--- src/rtl/rv32im_fetch_ctrl.sv ---
// rv32im_fetch_ctrl: instruction-fetch sequencer for the rv32im core.
// Owns the program counter and drives a synchronous instruction ROM, whose read
// data arrives one cycle after the enable. Fetched words are handed to decode
// through valid/ready. A one-entry skid buffer absorbs decode backpressure.
// Branch/jump redirects flush any read in flight and any skid entry.
//
// Optional feature macro: FETCH_MISALIGN_TRAP_EN
//   defined   : a redirect whose target has bits [1:0] != 0 parks the fetcher
//               in S_TRAP and raises a sticky misalign_o. Only an aligned
//               redirect or a reset leaves S_TRAP.
//   undefined : the low two bits of the redirect target are forced to zero.
//               misalign_o is tied low and S_TRAP does not exist.
//
// Handshake (decode side): instr_o/instr_pc_o are stable and meaningful while
// instr_valid_o is high. A transfer happens on a rising edge where
// instr_valid_o && instr_ready_i. The fetcher never withdraws or changes a
// presented instruction before it is accepted. The one exception is a
// redirect: it drops the instruction and forces instr_valid_o low that cycle,
// so nothing transfers in the redirect cycle even if ready is high.
//
// state_dbg_o exposes the FSM state so external checkers can observe it.

module rv32im_fetch_ctrl #(
    parameter logic [31:0] RESET_PC = 32'h0000_0000
) (
    input  logic        clk,
    input  logic        reset_n,
    output logic        rom_en_o,
    output logic [31:0] rom_addr_o,
    input  logic [31:0] rom_data_i,
    input  logic        redirect_i,
    input  logic [31:0] redirect_pc_i,
    output logic        instr_valid_o,
    input  logic        instr_ready_i,
    output logic [31:0] instr_o,
    output logic [31:0] instr_pc_o,
    output logic        misalign_o,
    output logic [2:0]  state_dbg_o
);

`ifdef FETCH_MISALIGN_TRAP_EN
    typedef enum logic [2:0] {
        S_IDLE  = 3'd0,
        S_RUN   = 3'd1,
        S_HOLD  = 3'd2,
        S_REDIR = 3'd3,
        S_TRAP  = 3'd4
    } state_e;
`else
    typedef enum logic [2:0] {
        S_IDLE  = 3'd0,
        S_RUN   = 3'd1,
        S_HOLD  = 3'd2,
        S_REDIR = 3'd3
    } state_e;
`endif

    state_e      state_q, state_d;
    logic [31:0] pc_q, pc_d;
    logic        infl_v_q, infl_v_d;
    logic [31:0] infl_pc_q, infl_pc_d;
    logic        skid_v_q, skid_v_d;
    logic [31:0] skid_instr_q, skid_instr_d;
    logic [31:0] skid_pc_q, skid_pc_d;
    logic        misalign_q, misalign_d;

    // Redirect target as it is applied to the PC.
    logic [31:0] redir_pc;
    logic        redir_misaligned;
    // An in-flight word that decode refuses this cycle.
    logic        stall_infl;
    // A ROM read is issued this cycle.
    logic        issue;

`ifdef FETCH_MISALIGN_TRAP_EN
    assign redir_pc         = redirect_pc_i;
    assign redir_misaligned = |redirect_pc_i[1:0];
`else
    // The low bits are discarded: the target is rounded down to a word.
    logic unused_redir_lo;
    assign unused_redir_lo  = ^redirect_pc_i[1:0];
    assign redir_pc         = {redirect_pc_i[31:2], 2'b00};
    assign redir_misaligned = 1'b0;
`endif

    assign stall_infl = infl_v_q && !instr_ready_i;

    // State register: every flop in the block, cleared asynchronously.
    always_ff @(posedge clk or negedge reset_n) begin
        if (!reset_n) begin
            state_q      <= S_IDLE;
            pc_q         <= RESET_PC;
            infl_v_q     <= 1'b0;
            infl_pc_q    <= 32'h0;
            skid_v_q     <= 1'b0;
            skid_instr_q <= 32'h0;
            skid_pc_q    <= 32'h0;
            misalign_q   <= 1'b0;
        end else begin
            state_q      <= state_d;
            pc_q         <= pc_d;
            infl_v_q     <= infl_v_d;
            infl_pc_q    <= infl_pc_d;
            skid_v_q     <= skid_v_d;
            skid_instr_q <= skid_instr_d;
            skid_pc_q    <= skid_pc_d;
            misalign_q   <= misalign_d;
        end
    end

    // Next-state logic: a redirect overrides every other transition.
    always_comb begin
        state_d = state_q;
        if (redirect_i) begin
`ifdef FETCH_MISALIGN_TRAP_EN
            state_d = redir_misaligned ? S_TRAP : S_REDIR;
`else
            state_d = S_REDIR;
`endif
        end else begin
            case (state_q)
                S_IDLE:  state_d = S_RUN;
                S_RUN:   if (stall_infl) state_d = S_HOLD;
                S_HOLD:  if (instr_ready_i) state_d = S_RUN;
                S_REDIR: state_d = S_RUN;
`ifdef FETCH_MISALIGN_TRAP_EN
                S_TRAP:  state_d = S_TRAP;
`endif
                default: state_d = S_IDLE;
            endcase
        end
    end

    // Output and datapath logic: issue decision, skid capture/release, flush.
    always_comb begin
        issue        = 1'b0;
        pc_d         = pc_q;
        infl_v_d     = 1'b0;
        infl_pc_d    = infl_pc_q;
        skid_v_d     = skid_v_q;
        skid_instr_d = skid_instr_q;
        skid_pc_d    = skid_pc_q;
        misalign_d   = misalign_q;

        if (redirect_i) begin
            // Flush: drop the read in flight and the skid entry, retarget.
            skid_v_d   = 1'b0;
            pc_d       = redir_pc;
            misalign_d = redir_misaligned;
        end else begin
            case (state_q)
                S_RUN: begin
                    // Issue only when the word now in flight can leave this
                    // cycle. A refused word moves to the skid buffer instead.
                    issue = !skid_v_q && !stall_infl;
                    if (stall_infl) begin
                        skid_v_d     = 1'b1;
                        skid_instr_d = rom_data_i;
                        skid_pc_d    = infl_pc_q;
                    end
                end
                S_HOLD: begin
                    if (instr_ready_i) skid_v_d = 1'b0;
                end
                S_REDIR: issue = 1'b1;
                default: issue = 1'b0;
            endcase

            if (issue) begin
                infl_v_d  = 1'b1;
                infl_pc_d = pc_q;
                pc_d      = pc_q + 32'd4;
            end
        end

        rom_en_o   = issue;
        rom_addr_o = pc_q;

        // The skid entry is older than anything in flight, so it wins the mux.
        if (skid_v_q) begin
            instr_o    = skid_instr_q;
            instr_pc_o = skid_pc_q;
        end else if (infl_v_q) begin
            instr_o    = rom_data_i;
            instr_pc_o = infl_pc_q;
        end else begin
            instr_o    = 32'h0;
            instr_pc_o = 32'h0;
        end
        instr_valid_o = (skid_v_q || infl_v_q) && !redirect_i;
    end

`ifdef FETCH_MISALIGN_TRAP_EN
    assign misalign_o = misalign_q;
`else
    assign misalign_o = 1'b0;
    logic unused_misalign;
    assign unused_misalign = misalign_q | redir_misaligned;
`endif

    assign state_dbg_o = state_q;

endmodule

--- config.mk ---
export PLATFORM = asap7
export DESIGN_NAME = rv32im_fetch_ctrl
export DESIGN_NICKNAME = d
export VERILOG_FILES = /design/src/rtl/rv32im_fetch_ctrl.sv
export SDC_FILE = /design/constraint.sdc
export NUM_CORES = 1
export LEC_CHECK = 0
export CORE_MARGIN = 1
export CORE_UTILIZATION = 64
export CORNER = WC
export CTS_CLUSTER_SIZE = 16
export DETAILED_ROUTE_END_ITERATION = 10
export DONT_BUFFER_PORTS = 1
export PLACE_DENSITY = 0.82
export SETUP_SLACK_MARGIN = 5.0
export SLEW_MARGIN = 20
export SYNTH_ARGS = -nofsm -noshare
export SYNTH_HDL_FRONTEND = slang
export SYNTH_SLANG_ARGS = --single-unit
--- constraint.sdc ---
# times in ps, capacitances in fF
create_clock -name clk -period 693 [get_ports clk]
set_clock_uncertainty 10 [all_clocks]
set_input_delay 207.9 -clock clk [delete_from_list [all_inputs] [get_ports clk]]
set_output_delay 207.9 -clock clk [all_outputs]
set_load 3 [all_outputs]
--- asap7_excerpts/config.mk ---
# Excerpt of asap7/config.mk
# A value set with ?= is a default, which the design's own settings replace.
export DONT_USE_CELLS          = *x1p*_ASAP7* *xp*_ASAP7*
export DONT_USE_CELLS          += SDF* ICG*
export PLACE_DENSITY ?= 0.60
export MIN_ROUTING_LAYER       ?= M2
export MIN_CLK_ROUTING_LAYER   ?= M4
export MAX_ROUTING_LAYER       ?= M7
--- asap7_excerpts/tech.lef ---
# Excerpt of asap7/lef/asap7_tech_1x_201209.lef
LAYER M1
  TYPE ROUTING ;
  DIRECTION VERTICAL ;
  PITCH 0.036 ;
  WIDTH 0.018 ;
END M1
LAYER M2
  TYPE ROUTING ;
  DIRECTION HORIZONTAL ;
  WIDTH 0.018 ;
  PITCH 0.045 0.036 ;
END M2
LAYER M3
  TYPE ROUTING ;
  DIRECTION VERTICAL ;
  PITCH 0.036 ;
  WIDTH 0.018 ;
END M3
LAYER M4
  TYPE ROUTING ;
  DIRECTION HORIZONTAL ;
  PITCH 0.048 ;
  WIDTH 0.024 ;
END M4
LAYER M5
  TYPE ROUTING ;
  DIRECTION VERTICAL ;
  PITCH 0.048 ;
  WIDTH 0.024 ;
END M5
LAYER M6
  TYPE ROUTING ;
  DIRECTION HORIZONTAL ;
  PITCH 0.064 ;
  WIDTH 0.032 ;
END M6
LAYER M7
  TYPE ROUTING ;
  DIRECTION VERTICAL ;
  PITCH 0.064 ;
  WIDTH 0.032 ;
  TYPE ROUTING ;
  DIRECTION VERTICAL ;
END M7
# Excerpt of asap7/lef/asap7sc7p5t_28_R_1x_220121a.lef
SITE asap7sc7p5t
  CLASS CORE ;
  SIZE 0.054 BY 0.270 ;
END asap7sc7p5t
--- asap7_excerpts/setRC.tcl ---
# Excerpt of asap7/setRC.tcl
# Resistance in kohm and capacitance in fF, per um of wire. Final timing uses extracted values instead.
set_layer_rc -layer M2 -resistance 4.62311E-02 -capacitance 1.84542E-01
set_layer_rc -layer M3 -resistance 3.63251E-02 -capacitance 1.53955E-01
set_layer_rc -layer M4 -resistance 2.03083E-02 -capacitance 1.89434E-01
set_layer_rc -layer M5 -resistance 1.93005E-02 -capacitance 1.71593E-01
set_layer_rc -layer M6 -resistance 1.18619E-02 -capacitance 1.76146E-01
set_layer_rc -layer M7 -resistance 1.25311E-02 -capacitance 1.47030E-01
set_wire_rc -signal -resistance 3.23151E-02 -capacitance 1.73323E-01
set_wire_rc -clock -resistance 5.13971E-02 -capacitance 1.44549E-01
--- asap7_excerpts/cells.lib ---
/* An excerpt, not the whole library; the values are those that the flow read. It holds, for a
   selection of cell families, the type with the most total area after synthesis of the first run.
   It also covers part of the worst setup path after layout of the first run. Some of that path's
   arcs have their delay table, with only the index points near the path's slews and loads. Of an
   arc's conditions, only those that set its delay on the path are kept. All files have the units
   and conditions of the first. Other cells, attributes and tables are omitted. */
/* asap7/lib/NLDM/asap7sc7p5t_AO_RVT_SS_nldm_211120.lib.gz */
library (asap7sc7p5t_AO_RVT_SS_nldm_211120) {
  delay_model : table_lookup;
  capacitive_load_unit (1,ff);
  leakage_power_unit : "1pW";
  time_unit : "1ps";
  voltage_unit : "1V";
  nom_temperature : 100;
  nom_voltage : 0.63;
  operating_conditions (PVT_0P63V_100C) {
    process : 1;
    temperature : 100;
    voltage : 0.63;
  }
  lu_table_template (delay_template_7x7_x1) {
    variable_1 : input_net_transition;
    variable_2 : total_output_net_capacitance;
  }
  cell (AO22x1_ASAP7_75t_R) {
    area : 0.13122;
    leakage_power () {
      value : 1510.12;
    }
    pin (Y) {
      direction : output;
      function : "(A1 * A2) + (B1 * B2)";
      timing () {
        related_pin : "B2";
        timing_sense : positive_unate;
        timing_type : combinational;
        when : "(!A1 * A2 * B1)";
        cell_rise (delay_template_7x7_x1) {
          index_1 ("40, 80");
          index_2 ("2.88, 5.76");
          values ( \
            "56.3882, 75.2329", \
            "66.2228, 85.2236" \
          );
        }
      }
    }
    pin (A1) {
      direction : input;
      capacitance : 0.347415;
    }
    pin (A2) {
      direction : input;
      capacitance : 0.380679;
    }
    pin (B1) {
      direction : input;
      capacitance : 0.36981;
    }
    pin (B2) {
      direction : input;
      capacitance : 0.395381;
    }
  }
}
/* asap7/lib/NLDM/asap7sc7p5t_INVBUF_RVT_SS_nldm_220122.lib.gz */
library (asap7sc7p5t_INVBUF_RVT_SS_nldm_211120) {
  lu_table_template (delay_template_7x7_x1) {
    variable_1 : input_net_transition;
    variable_2 : total_output_net_capacitance;
  }
  cell (INVx1_ASAP7_75t_R) {
    area : 0.04374;
    pin (Y) {
      direction : output;
      function : "!A";
      timing () {
        related_pin : "A";
        timing_sense : negative_unate;
        timing_type : combinational;
        cell_rise (delay_template_7x7_x1) {
          index_1 ("40, 80");
          index_2 ("2.88, 5.76");
          values ( \
            "36.9058, 55.3468", \
            "49.924, 70.5385" \
          );
        }
      }
    }
    pin (A) {
      direction : input;
      capacitance : 0.578766;
    }
  }
}
/* asap7/lib/NLDM/asap7sc7p5t_OA_RVT_SS_nldm_211120.lib.gz */
library (asap7sc7p5t_OA_RVT_SS_nldm_211120) {
  cell (OAI21x1_ASAP7_75t_R) {
    area : 0.11664;
    leakage_power () {
      value : 1909.21;
    }
    pin (Y) {
      direction : output;
      function : "(!A1 * !A2) + (!B)";
    }
    pin (A1) {
      direction : input;
      capacitance : 1.02824;
    }
    pin (A2) {
      direction : input;
      capacitance : 0.874367;
    }
    pin (B) {
      direction : input;
      capacitance : 1.16756;
    }
  }
}
/* asap7/lib/NLDM/asap7sc7p5t_SEQ_RVT_SS_nldm_220123.lib */
library (asap7sc7p5t_SEQ_RVT_SS_nldm_220123) {
  lu_table_template (delay_template_7x7) {
    variable_1 : input_net_transition;
    variable_2 : total_output_net_capacitance;
  }
  cell (DFFASRHQNx1_ASAP7_75t_R) {
    area : 0.37908;
    leakage_power () {
      value : 4004.39;
    }
    pin (QN) {
      direction : output;
      function : "IQN";
      timing () {
        related_pin : "CLK";
        timing_sense : non_unate;
        timing_type : rising_edge;
        cell_fall (delay_template_7x7) {
          index_1 ("20, 40");
          index_2 ("2.88, 5.76, 11.52");
          values ( \
            "109.433, 129.978, 162.66", \
            "116.347, 136.878, 169.595" \
          );
        }
      }
    }
    pin (CLK) {
      direction : input;
      capacitance : 0.433982;
    }
    pin (D) {
      direction : input;
      capacitance : 0.527811;
    }
    pin (RESETN) {
      direction : input;
      capacitance : 0.704025;
    }
    pin (SETN) {
      direction : input;
      capacitance : 1.02641;
    }
    ff (IQN,IQNN) {
      clear : "!SETN";
      clocked_on : "CLK";
      next_state : "!D";
      preset : "!RESETN";
    }
  }
}
/* asap7/lib/NLDM/asap7sc7p5t_SIMPLE_RVT_SS_nldm_211120.lib.gz */
library (asap7sc7p5t_SIMPLE_RVT_SS_nldm_211120) {
  lu_table_template (delay_template_7x7_x1) {
    variable_1 : input_net_transition;
    variable_2 : total_output_net_capacitance;
  }
  cell (AND2x2_ASAP7_75t_R) {
    area : 0.08748;
    leakage_power () {
      value : 2258.46;
    }
    pin (Y) {
      direction : output;
      function : "(A * B)";
    }
    pin (A) {
      direction : input;
      capacitance : 0.447496;
    }
    pin (B) {
      direction : input;
      capacitance : 0.490388;
    }
  }
  cell (AND2x4_ASAP7_75t_R) {
    area : 0.1458;
    pin (Y) {
      direction : output;
      function : "(A * B)";
      timing () {
        related_pin : "A";
        timing_sense : positive_unate;
        timing_type : combinational;
        cell_rise (delay_template_7x7_x1) {
          index_1 ("40, 80");
          index_2 ("5.76, 11.52, 23.04, 46.08");
          values ( \
            "41.8296, 51.7108, 70.5687, 107.699", \
            "49.3034, 59.4126, 78.4046, 115.534" \
          );
        }
      }
    }
    pin (A) {
      direction : input;
      capacitance : 0.952813;
    }
    pin (B) {
      direction : input;
      capacitance : 0.914873;
    }
  }
}
# == Use of the excerpt's cells after synthesis of the first run ==
# synth_cell_usage
cell_type,count,area_um2
DFFASRHQNx1,126,47.764
AND2x2,87,7.611
AO22x1,36,4.724
OAI21x1,32,3.732
INVx1,71,3.106
other types (25),319,31.916
all cells,671,98.852

# == Slew, load and delay along the final worst setup path of the first run ==
# Extracted parasitics: loads include the wires, and delays are computed at the effective capacitance, not at the whole load.
# layout_launch
path_type,register to output
launch_clock_arrival_ps,120.1
# layout_path_arcs
cell_type,pins,edges,input_wire_delay_ps,in_slew_ps,output_load_fF,cell_delay_ps
DFFASRHQNx1,CLK to QN,rise to fall,0.0,20.6,4.20,118.8
INVx1,A to Y,fall to rise,0.6,75.5,4.28,58.1
AND2x4,A to Y,rise to rise,0.7,78.4,16.89,64.6
AO22x1,B2 to Y,rise to rise,6.9,76.1,3.28,67.7
# layout_capture
arrival_ps,438.0
required_time_ps,475.1
setup_slack_ps,37.1

==> qor.csv, run 1 <==
stage;metric;value;unit
cts;Sink Count;126;
detailed_routing;via count;6514;
cts;clk root buf;BUFx4;
placed_design;hpwl dp;1364;microns
run_status;outcome;finished clean;
synthesis;Synth area leaders;DFFASRHQNx1, AND2x2, AO22x1;
timing;Setup-failing EPs final;0;
final_layout;nets;851;
grt;number of global-route vias before repair;5871;
synthesis;register bit count reported by yosys;126;
detailed_routing;Residual DRC;0;
synthesis;Post-Syn Instances;671;
pwr;Leak Pwr;1035;nW
detailed_routing;TritonRoute pass-1 iters;4;
grt;largest net degree at the start of global routing;127;
worst_setup_path;FF-to-FF setup slack;161;ps
timing;Max Freq;1525;MHz
worst_setup_path;CP Max Fanout;32;
grt;Global Route Usage Sum;0.1091;
synthesis;area leader, netlist;DFFASRHQNx1;
synthesis;average size of a mapped cell;0.1473;sq um
detailed_routing;Initial DRC Count;185;
floorplan;IO Pins;170;
timing;WHS;45.50;ps
synthesis;mapped cell area;98.85;sq um
synthesis;Most used DFF post-synth;DFFASRHQNx1;
floorplan;DIE AREA;208.2;sq um
detailed_routing;number of vias per cell;7.360;
worst_setup_path;r2r endpoint;rom_addr_o[29]$_DFFE_PN0P_;
timing;Tightest Pin Transition;218.0;ps
timing;Final Cycle Share;0.9464;
worst_setup_path;reg2reg path depth;5;
final_layout;share of layout cells above drive strength 1;0.2591;
cts;Clock Pin Slew Worst Setup and Hold Paths;21;ps
worst_setup_path;CP cell instances;INVx1, AND2x4, AO22x1;
detailed_routing;routed len/inst;2.112;microns
synthesis;post-synth top area share;0.4832;
worst_setup_path;crit path capture type;output port;
timing;Slew Limit Fails;0;
final_layout;area grow syn2layout;11.92;%
timing;RSZ-0062 raised after global routing;no;
placed_design;RePlAce Congestion;0.5871;
detailed_routing;Routed Antenna Nets;0;
grt;GRT overflow;0;
floorplan;Cell Rows;45;
worst_setup_path;CP startpoint;infl_v_q$_DFF_PN0_;
worst_setup_path;CP startpoint kind;flip-flop;
timing;Final Hold Fails;0;
cts;CTS HTree Levels;4;
placed_design;port buffer count;0;
grt;first-pass GRT wire length;2949;microns
worst_setup_path;largest stage delay on the critical path;119;ps
floorplan;Initial Utilization;0.6579;
worst_setup_path;Critical Path AT;438;ps
worst_setup_path;FF-to-FF Start;rom_addr_o[4]$_DFFE_PN0P_;
synthesis;top-count cell post-synth;DFFASRHQNx1;
synthesis;synth warn;1;
floorplan;Core Box Area;150.2;sq um
floorplan;Die Wd;14.43;microns
synthesis;part of the Yosys area used for sequential elements;0.4832;
min_path;min-delay worst type;input pin to asynchronous set/reset pin;
cts;CTS tree;done;
job;max cap viols;0;
final_layout;Finished Cell Area;110.6;sq um
cts;clock latency on the worst-skew pair;120;ps
synthesis;Yosys cell types;30;
timing;setup_tns;0;ps
floorplan;Die Y-Extent;14.43;microns
detailed_routing;Routed WL;1869;microns
timing;Slew HR;0.3187;
synthesis;asr flop ratio synth;1.000;
worst_setup_path;CP Class;flip-flop to output port;
placed_design;Post-DP Area;104.0;sq um
worst_setup_path;crit path capture;instr_o[12];
pwr;Power Dens Cells;4756;nW/um^2
pwr;Max rail drop VDD;2.089;mV
cts;total CTS buffers;17;
worst_setup_path;critical path's slowest cell;DFFASRHQNx1;
timing;minimum clock period;655.9;ps
worst_setup_path;CP required;475;ps
final_layout;antenna cell count;0;
cts;clk buf depth;2;
synthesis;Post-synth top cells;DFFASRHQNx1, AND2x2, INVx1;
## area by class of cell
type | instances | area [sq um]
sequential | 126 | 47.76
clock buffer | 29 | 5.307
inverter | 71 | 3.149
fill | 706 | 39.61
timing repair buffer | 17 | 1.954
clock inverter | 2 | 0.1458
tap | 90 | 2.624
tie | 132 | 5.774
multi-input combinational | 418 | 43.92
## layer usage
layer / routed length [microns] / GRT usage / vias up / share of wire
M1: - / - / 2345 / -
M2: 625 / 0.2529 / 3508 / 0.33
M3: 894 / 0.2066 / 564 / 0.48
M4: 284 / 0.05206 / 97 / 0.15
M5: 64 / 0.02908 / 0 / 0.034
M6: 0 / 0 / 0 / 0
M7: 0 / 0 / - / 0
## cells by family (layout without fill, tap and decap cells)
logic type	after synthesis	count (layout)	synth area share
AO/OA/AOI/OAI	208	208	0.2426
XOR/XNOR	13	13	0.02124
buffers and inverters	125	119	0.07286
flip-flops	126	126	0.4832
other	2	132	0.0008850
AND/OR/NAND/NOR	197	197	0.1792
## sequential cells by signal, indices dropped and copies added (netlist names)
register	cells
infl_pc_q	30
skid_v_q	1
skid_pc_q	30
infl_v_q	1
state_dbg_o	2
skid_instr_q	32
rom_addr_o	30
## cells in the final DEF (no fill, tap or decap), types with 2 or more instances in the layout
cell type    netlist  final
OAI21x1           32     32
AOI21x1           31     31
OR2x2             11     11
INVx1             71     69
XNOR2x2           12     12
BUFx3              1      3
BUFx8              0      4
OA211x2            2      2
INVx3              0      3
AND2x2            87     86
AOI22x1            2      2
BUFx4              0      2
BUFx2             51     10
BUFx10             0     21
AND3x1             5      5
DFFASRHQNx1      126    126
OR5x1              5      5
AO22x1            36     36
NAND2x1           34     33
OR4x1             13     13
BUFx6f             2      3
OR3x1             38     38
TIEHIx1            1    126
TIELOx1            1      6
AO21x1            50     50
OA21x2            34     34
OAI22x1           14     14
AO31x2             6      6
BUFx12f            0      2
## timing repair
item                                    CTS  global route
resized for setup                         3             1
pin swaps                                 0             0
endpoints found under the setup margin   46            47
hold buffers                              0             0
setup buffers                             0             2
## stage by stage
step / power (mW) / setup WS (ps) / util / std cells
floorplan: 0.3310 / 27.44 / - / 801
global placement: 0.3393 / 97.04 / 0.6924 / 848
detailed placement: 0.3424 / 96.45 / 0.6924 / 848
CTS: 0.5257 / 7.390 / 0.7295 / 879
global route: 0.5414 / 22.04 / 0.7363 / 885
finish: 0.5261 / 37.11 / 0.7363 / 885
## worst max-delay path, delay by kind of cell, from the launching register on
kind,cells,cell delay [ps]
buffers and inverters,1,58
DFF,1,119
and+or+nand+nor,1,65
AOI/OAI and AO/OA,1,68
## how the worst min path moves through the flow
| stage | start | end | cells after the start |
|---|---|---|---|
| floorplan | skid_pc_q[16]$_DFFE_PN0P_ | skid_pc_q[16]$_DFFE_PN0P_ | 1 |
| detailed placement | skid_pc_q[16]$_DFFE_PN0P_ | skid_pc_q[16]$_DFFE_PN0P_ | 1 |
| CTS | reset_n | skid_instr_q[26]$_DFFE_PN0P_ | 0 |
| global route | reset_n | skid_instr_q[22]$_DFFE_PN0P_ | 0 |
| finish | reset_n | skid_instr_q[26]$_DFFE_PN0P_ | 0 |
| global placement | skid_pc_q[24]$_DFFE_PN0P_ | skid_pc_q[24]$_DFFE_PN0P_ | 1 |
## where the power goes
group | switching, mW | total, mW | internal [mW]
clock | 0.0619 | 0.184 | 0.122
combinational | 0.0665 | 0.115 | 0.0481
sequential | 0.0290 | 0.227 | 0.197
total | 0.157 | 0.526 | 0.368
(Power assumes the default switching activity.)
==> run 2: changes to the inputs <==
--- a/config.mk
+++ b/config.mk
@@ -5,6 +5,7 @@
 export SDC_FILE = /design/constraint.sdc
 export NUM_CORES = 1
 export LEC_CHECK = 0
+export ABC_AREA = 1
 export CORE_MARGIN = 1
 export CORE_UTILIZATION = 64
 export CORNER = WC
==> constraint.sdc (replaced) <==
# times in ps, capacitances in fF
create_clock -name clk -period 660 [get_ports clk]
set_clock_uncertainty 10 [all_clocks]
set_input_delay 198 -clock clk [delete_from_list [all_inputs] [get_ports clk]]
set_output_delay 198 -clock clk [all_outputs]
set_load 3 [all_outputs]
==> run 2 against run 1 <==
  * Clock power is essentially flat
  * Combinational power grew to 3.7 times the previous value
  * Utilization shrank 1.5 points
  * Global-route usage grew 0.83 points
  * Largest cell class is now multi-input gates
  * Highest routed layer unchanged
==> qor.csv, run 2 <==
stage;metric;value;unit;change
detailed_routing;routed len/inst;2.144;microns;+1.5%
timing;RSZ-0062 raised after global routing;yes;;
worst_setup_path;reg2reg path depth;7;;+2
synthesis;area leader, netlist;DFFASRHQNx1;;
worst_setup_path;Worst Path Buf+Inv;2;;+1
detailed_routing;Routed WL;2142;microns;+15%
synthesis;Compound-Gate Fraction of Synth Area;0.2321;;-0.01053
grt;GRT overflow;0;;unchanged
synthesis;register bit count reported by yosys;126;;unchanged
synthesis;mapped cell area;106.0;sq um;+7.3%
worst_setup_path;Critical Path AT;435;ps;-3 ps
final_layout;most frequent cells in the layout;INVx1, DFFASRHQNx1, TIEHIx1, AO21x1, NOR2x1;;
grt;first-pass GRT wire length;3383;microns;+15%
synthesis;post-synth top area share;0.4504;;-0.03275
cts;clk root buf;BUFx4;;
placed_design;port buffer count;0;;unchanged
synthesis;post-synthesis simple-gate area fraction;0.1981;;+0.01893
synthesis;asr flop ratio synth;1.000;;unchanged
synthesis;Post-synth top cells;INVx1, DFFASRHQNx1, AO21x1;;
synthesis;Most used DFF post-synth;DFFASRHQNx1;;
pwr;Max rail drop VDD;2.563;mV;+23%
cts;clk buf depth;2;;unchanged
cts;Hold Buf Count CTS;0;;unchanged
timing;Final Hold Fails;0;;unchanged
final_layout;nets;960;;+13%
detailed_routing;Initial DRC Count;156;;-16%
run_status;outcome;finished clean;;
worst_setup_path;CP required;452;ps;-23 ps
worst_setup_path;CP Max Fanout;63;;+97%
worst_setup_path;crit path capture type;output port;;
floorplan;IO Pins;170;;unchanged
worst_setup_path;CP startpoint kind;flip-flop;;
timing;Setup-failing EPs final;0;;unchanged
pwr;Leak Pwr;975.7;nW;-5.8%
cts;CTS HTree Levels;4;;unchanged
pwr;Pwr Total;0.9677;mW;+84%
detailed_routing;number of vias per cell;7.212;;-2.0%
synthesis;part of the Yosys area used for sequential elements;0.4504;;-0.03275
timing;Final Cycle Share;0.9739;;
final_layout;commonest non-fill, non-tap cell in the layout;INVx1;;
worst_setup_path;Critical Path Stages;3;;unchanged
final_layout;max reg flops;32;;unchanged
grt;largest net degree at the start of global routing;127;;unchanged
placed_design;hpwl dp;1573;microns;+15%
synthesis;largest family of logic cells by synthesized area;compound AO/OA/AOI/OAI gates;;
pwr;Power Dens Cells;8255;nW/um^2;+74%
final_layout;antenna cell count;0;;unchanged
floorplan;Die Wd;14.87;microns;+3.1%
timing;minimum clock period;642.8;ps;
worst_setup_path;critical path's top delay family;flip-flops;;
timing;Tightest Pin Transition;232.8;ps;+14.74 ps
synthesis;synth warn;1;;unchanged
worst_setup_path;CP cell instances;INVx2, BUFx4f, AO22x1;;
synthesis;Post-Syn Instances;777;;+16%
timing;Slew Limit Fails;0;;unchanged
synthesis;Synth area leaders;DFFASRHQNx1, AO22x1, AO21x1;;
cts;clock latency on the worst-skew pair;123;ps;+3 ps
synthesis;xor and xnor area share after synthesis;0.01664;;-0.004602
cts;total CTS buffers;17;;unchanged
final_layout;area grow syn2layout;10.55;%;
worst_setup_path;CP Class;flip-flop to output port;;
floorplan;Core Box Area;162.4;sq um;+8.1%
final_layout;Reg with most FFs;skid_instr_q;;
cts;CTS tree;done;;
synthesis;Yosys cell types;30;;unchanged
detailed_routing;via count;7205;;+11%
worst_setup_path;largest stage delay on the critical path;100;ps;-19 ps
floorplan;DIE AREA;221.1;sq um;+6.2%
grt;number of global-route vias before repair;6651;;+13%
floorplan;Die Y-Extent;14.87;microns;+3.1%
placed_design;RePlAce Congestion;0.5652;;-3.7%
detailed_routing;Routed Antenna Nets;0;;unchanged
timing;Max Freq;1556;MHz;
min_path;min-delay worst type;input pin to asynchronous set/reset pin;;
synthesis;average size of a mapped cell;0.1365;sq um;-7.4%
floorplan;Initial Utilization;0.6529;;-0.005002
grt;Global Route Usage Sum;0.1174;;+0.008275
final_layout;fill count;842;;+19%
timing;Slew HR;0.2726;;-0.04606
detailed_routing;TritonRoute pass-1 iters;4;;unchanged
synthesis;Adder-Cell Fraction of Synth Area;0;;unchanged
detailed_routing;Residual DRC;0;;unchanged
cts;Clock Pin Slew Worst Setup and Hold Paths;21;ps;about the same
final_layout;share of layout cells above drive strength 1;0.1215;;-0.1376
worst_setup_path;critical path's slowest cell;DFFASRHQNx1;;
timing;setup_tns;0;ps;unchanged
floorplan;Cell Rows;47;;+4.4%
cts;Sink Count;126;;unchanged
job;max cap viols;0;;unchanged
synthesis;top-count cell post-synth;INVx1;;
[run 2: changes by cell type after synthesis, sizes merged, moves of 16 or more]
| cell | change |
|---|---|
| AO21 | +60 |
| AO22 | +39 |
| AND3 | +36 |
| OA21 | -31 |
| OR3 | -37 |
| AND2 | -83 |
| OAI21 | -16 |
| AOI21 | -24 |
| NOR2 | +112 |
| INV | +63 |
[run 2: worst paths after layout]
check                                          from                          to  slack, ps
max                            skid_v_q$_DFFE_PN0P_              instr_pc_o[15]         17
min                                         reset_n   skid_pc_q[25]$_DFFE_PN0P_         36
max reg2reg                      infl_v_q$_DFF_PN0_   infl_pc_q[15]$_DFFE_PN0P_        139
min reg2reg                infl_pc_q[9]$_DFFE_PN0P_    skid_pc_q[9]$_DFFE_PN0P_         89
max in group asynchronous                   reset_n   rom_addr_o[6]$_DFFE_PN0P_        531
min in group clk                  redirect_pc_i[20]  rom_addr_o[20]$_DFFE_PN0P_         67
[run 2: cell families after synthesis]
logic type | after synthesis
AO/OA/AOI/OAI | 226
XOR/XNOR | 11
buffers and inverters | 186
flip-flops | 126
other | 2
AND/OR/NAND/NOR | 226
[run 2: metal layers]
layer,GRT usage,part of all wire,wire (microns)
M3,0.2301,0.48,1021
M6,0,0,0
M5,0.03779,0.041,87
M4,0.04495,0.15,312
M7,0,0,0
M2,0.2651,0.34,719
[run 2: layout make-up]
type / count / area (sq um) / area share
multi-input cells: 463 / 47.82 / 0.4080
flip-flops and latches: 126 / 47.76 / 0.4075
clock buffers: 24 / 4.447 / 0.03794
tie cells: 132 / 5.774 / 0.04925
clock inverters: 8 / 0.6415 / 0.005473
repair buffers: 18 / 2.100 / 0.01791
well taps: 94 / 2.741 / 0.02338
inverters: 134 / 5.934 / 0.05062
[run 2: metrics by stage]
step / hold WS, ps / area (sq um) / instances / setup slack, ps / utilization
after detailed placement: 95.60 / 110.6 / 961 / 83.15 / 0.6809
after floorplan: 91.60 / 111.7 / 907 / 62.26 / -
after global routing: 27.49 / 117.2 / 999 / 0.3580 / 0.7218
after CTS: 34.32 / 115.7 / 993 / 9.259 / 0.7125
after global placement: 94.50 / 110.6 / 961 / 93.96 / 0.6809
final: 35.60 / 117.2 / 999 / 17.25 / 0.7218
[run 2: worst register-to-register path: stages (launching register included)]
cell	delay (ps)
DFFASRHQNx1	110
BUFx2	45
OAI21x1	22
AOI21x1	24
AND2x2	70
INVx2	87
BUFx3	80
AO21x1	38
[run 2: timing repair]
item,in CTS,in global routing
gates resized for setup,3,32
hold endpoints to repair,0,0
setup buffers,0,4
setup endpoints to repair,62,62
pin swaps,0,2
[run 2: power by group]
part	total (mW)	internal (mW)	switching, mW
Clock	0.183	0.112	0.0713
Sequential	0.356	0.294	0.0617
Combinational	0.429	0.173	0.256
Total	0.968	0.578	0.389
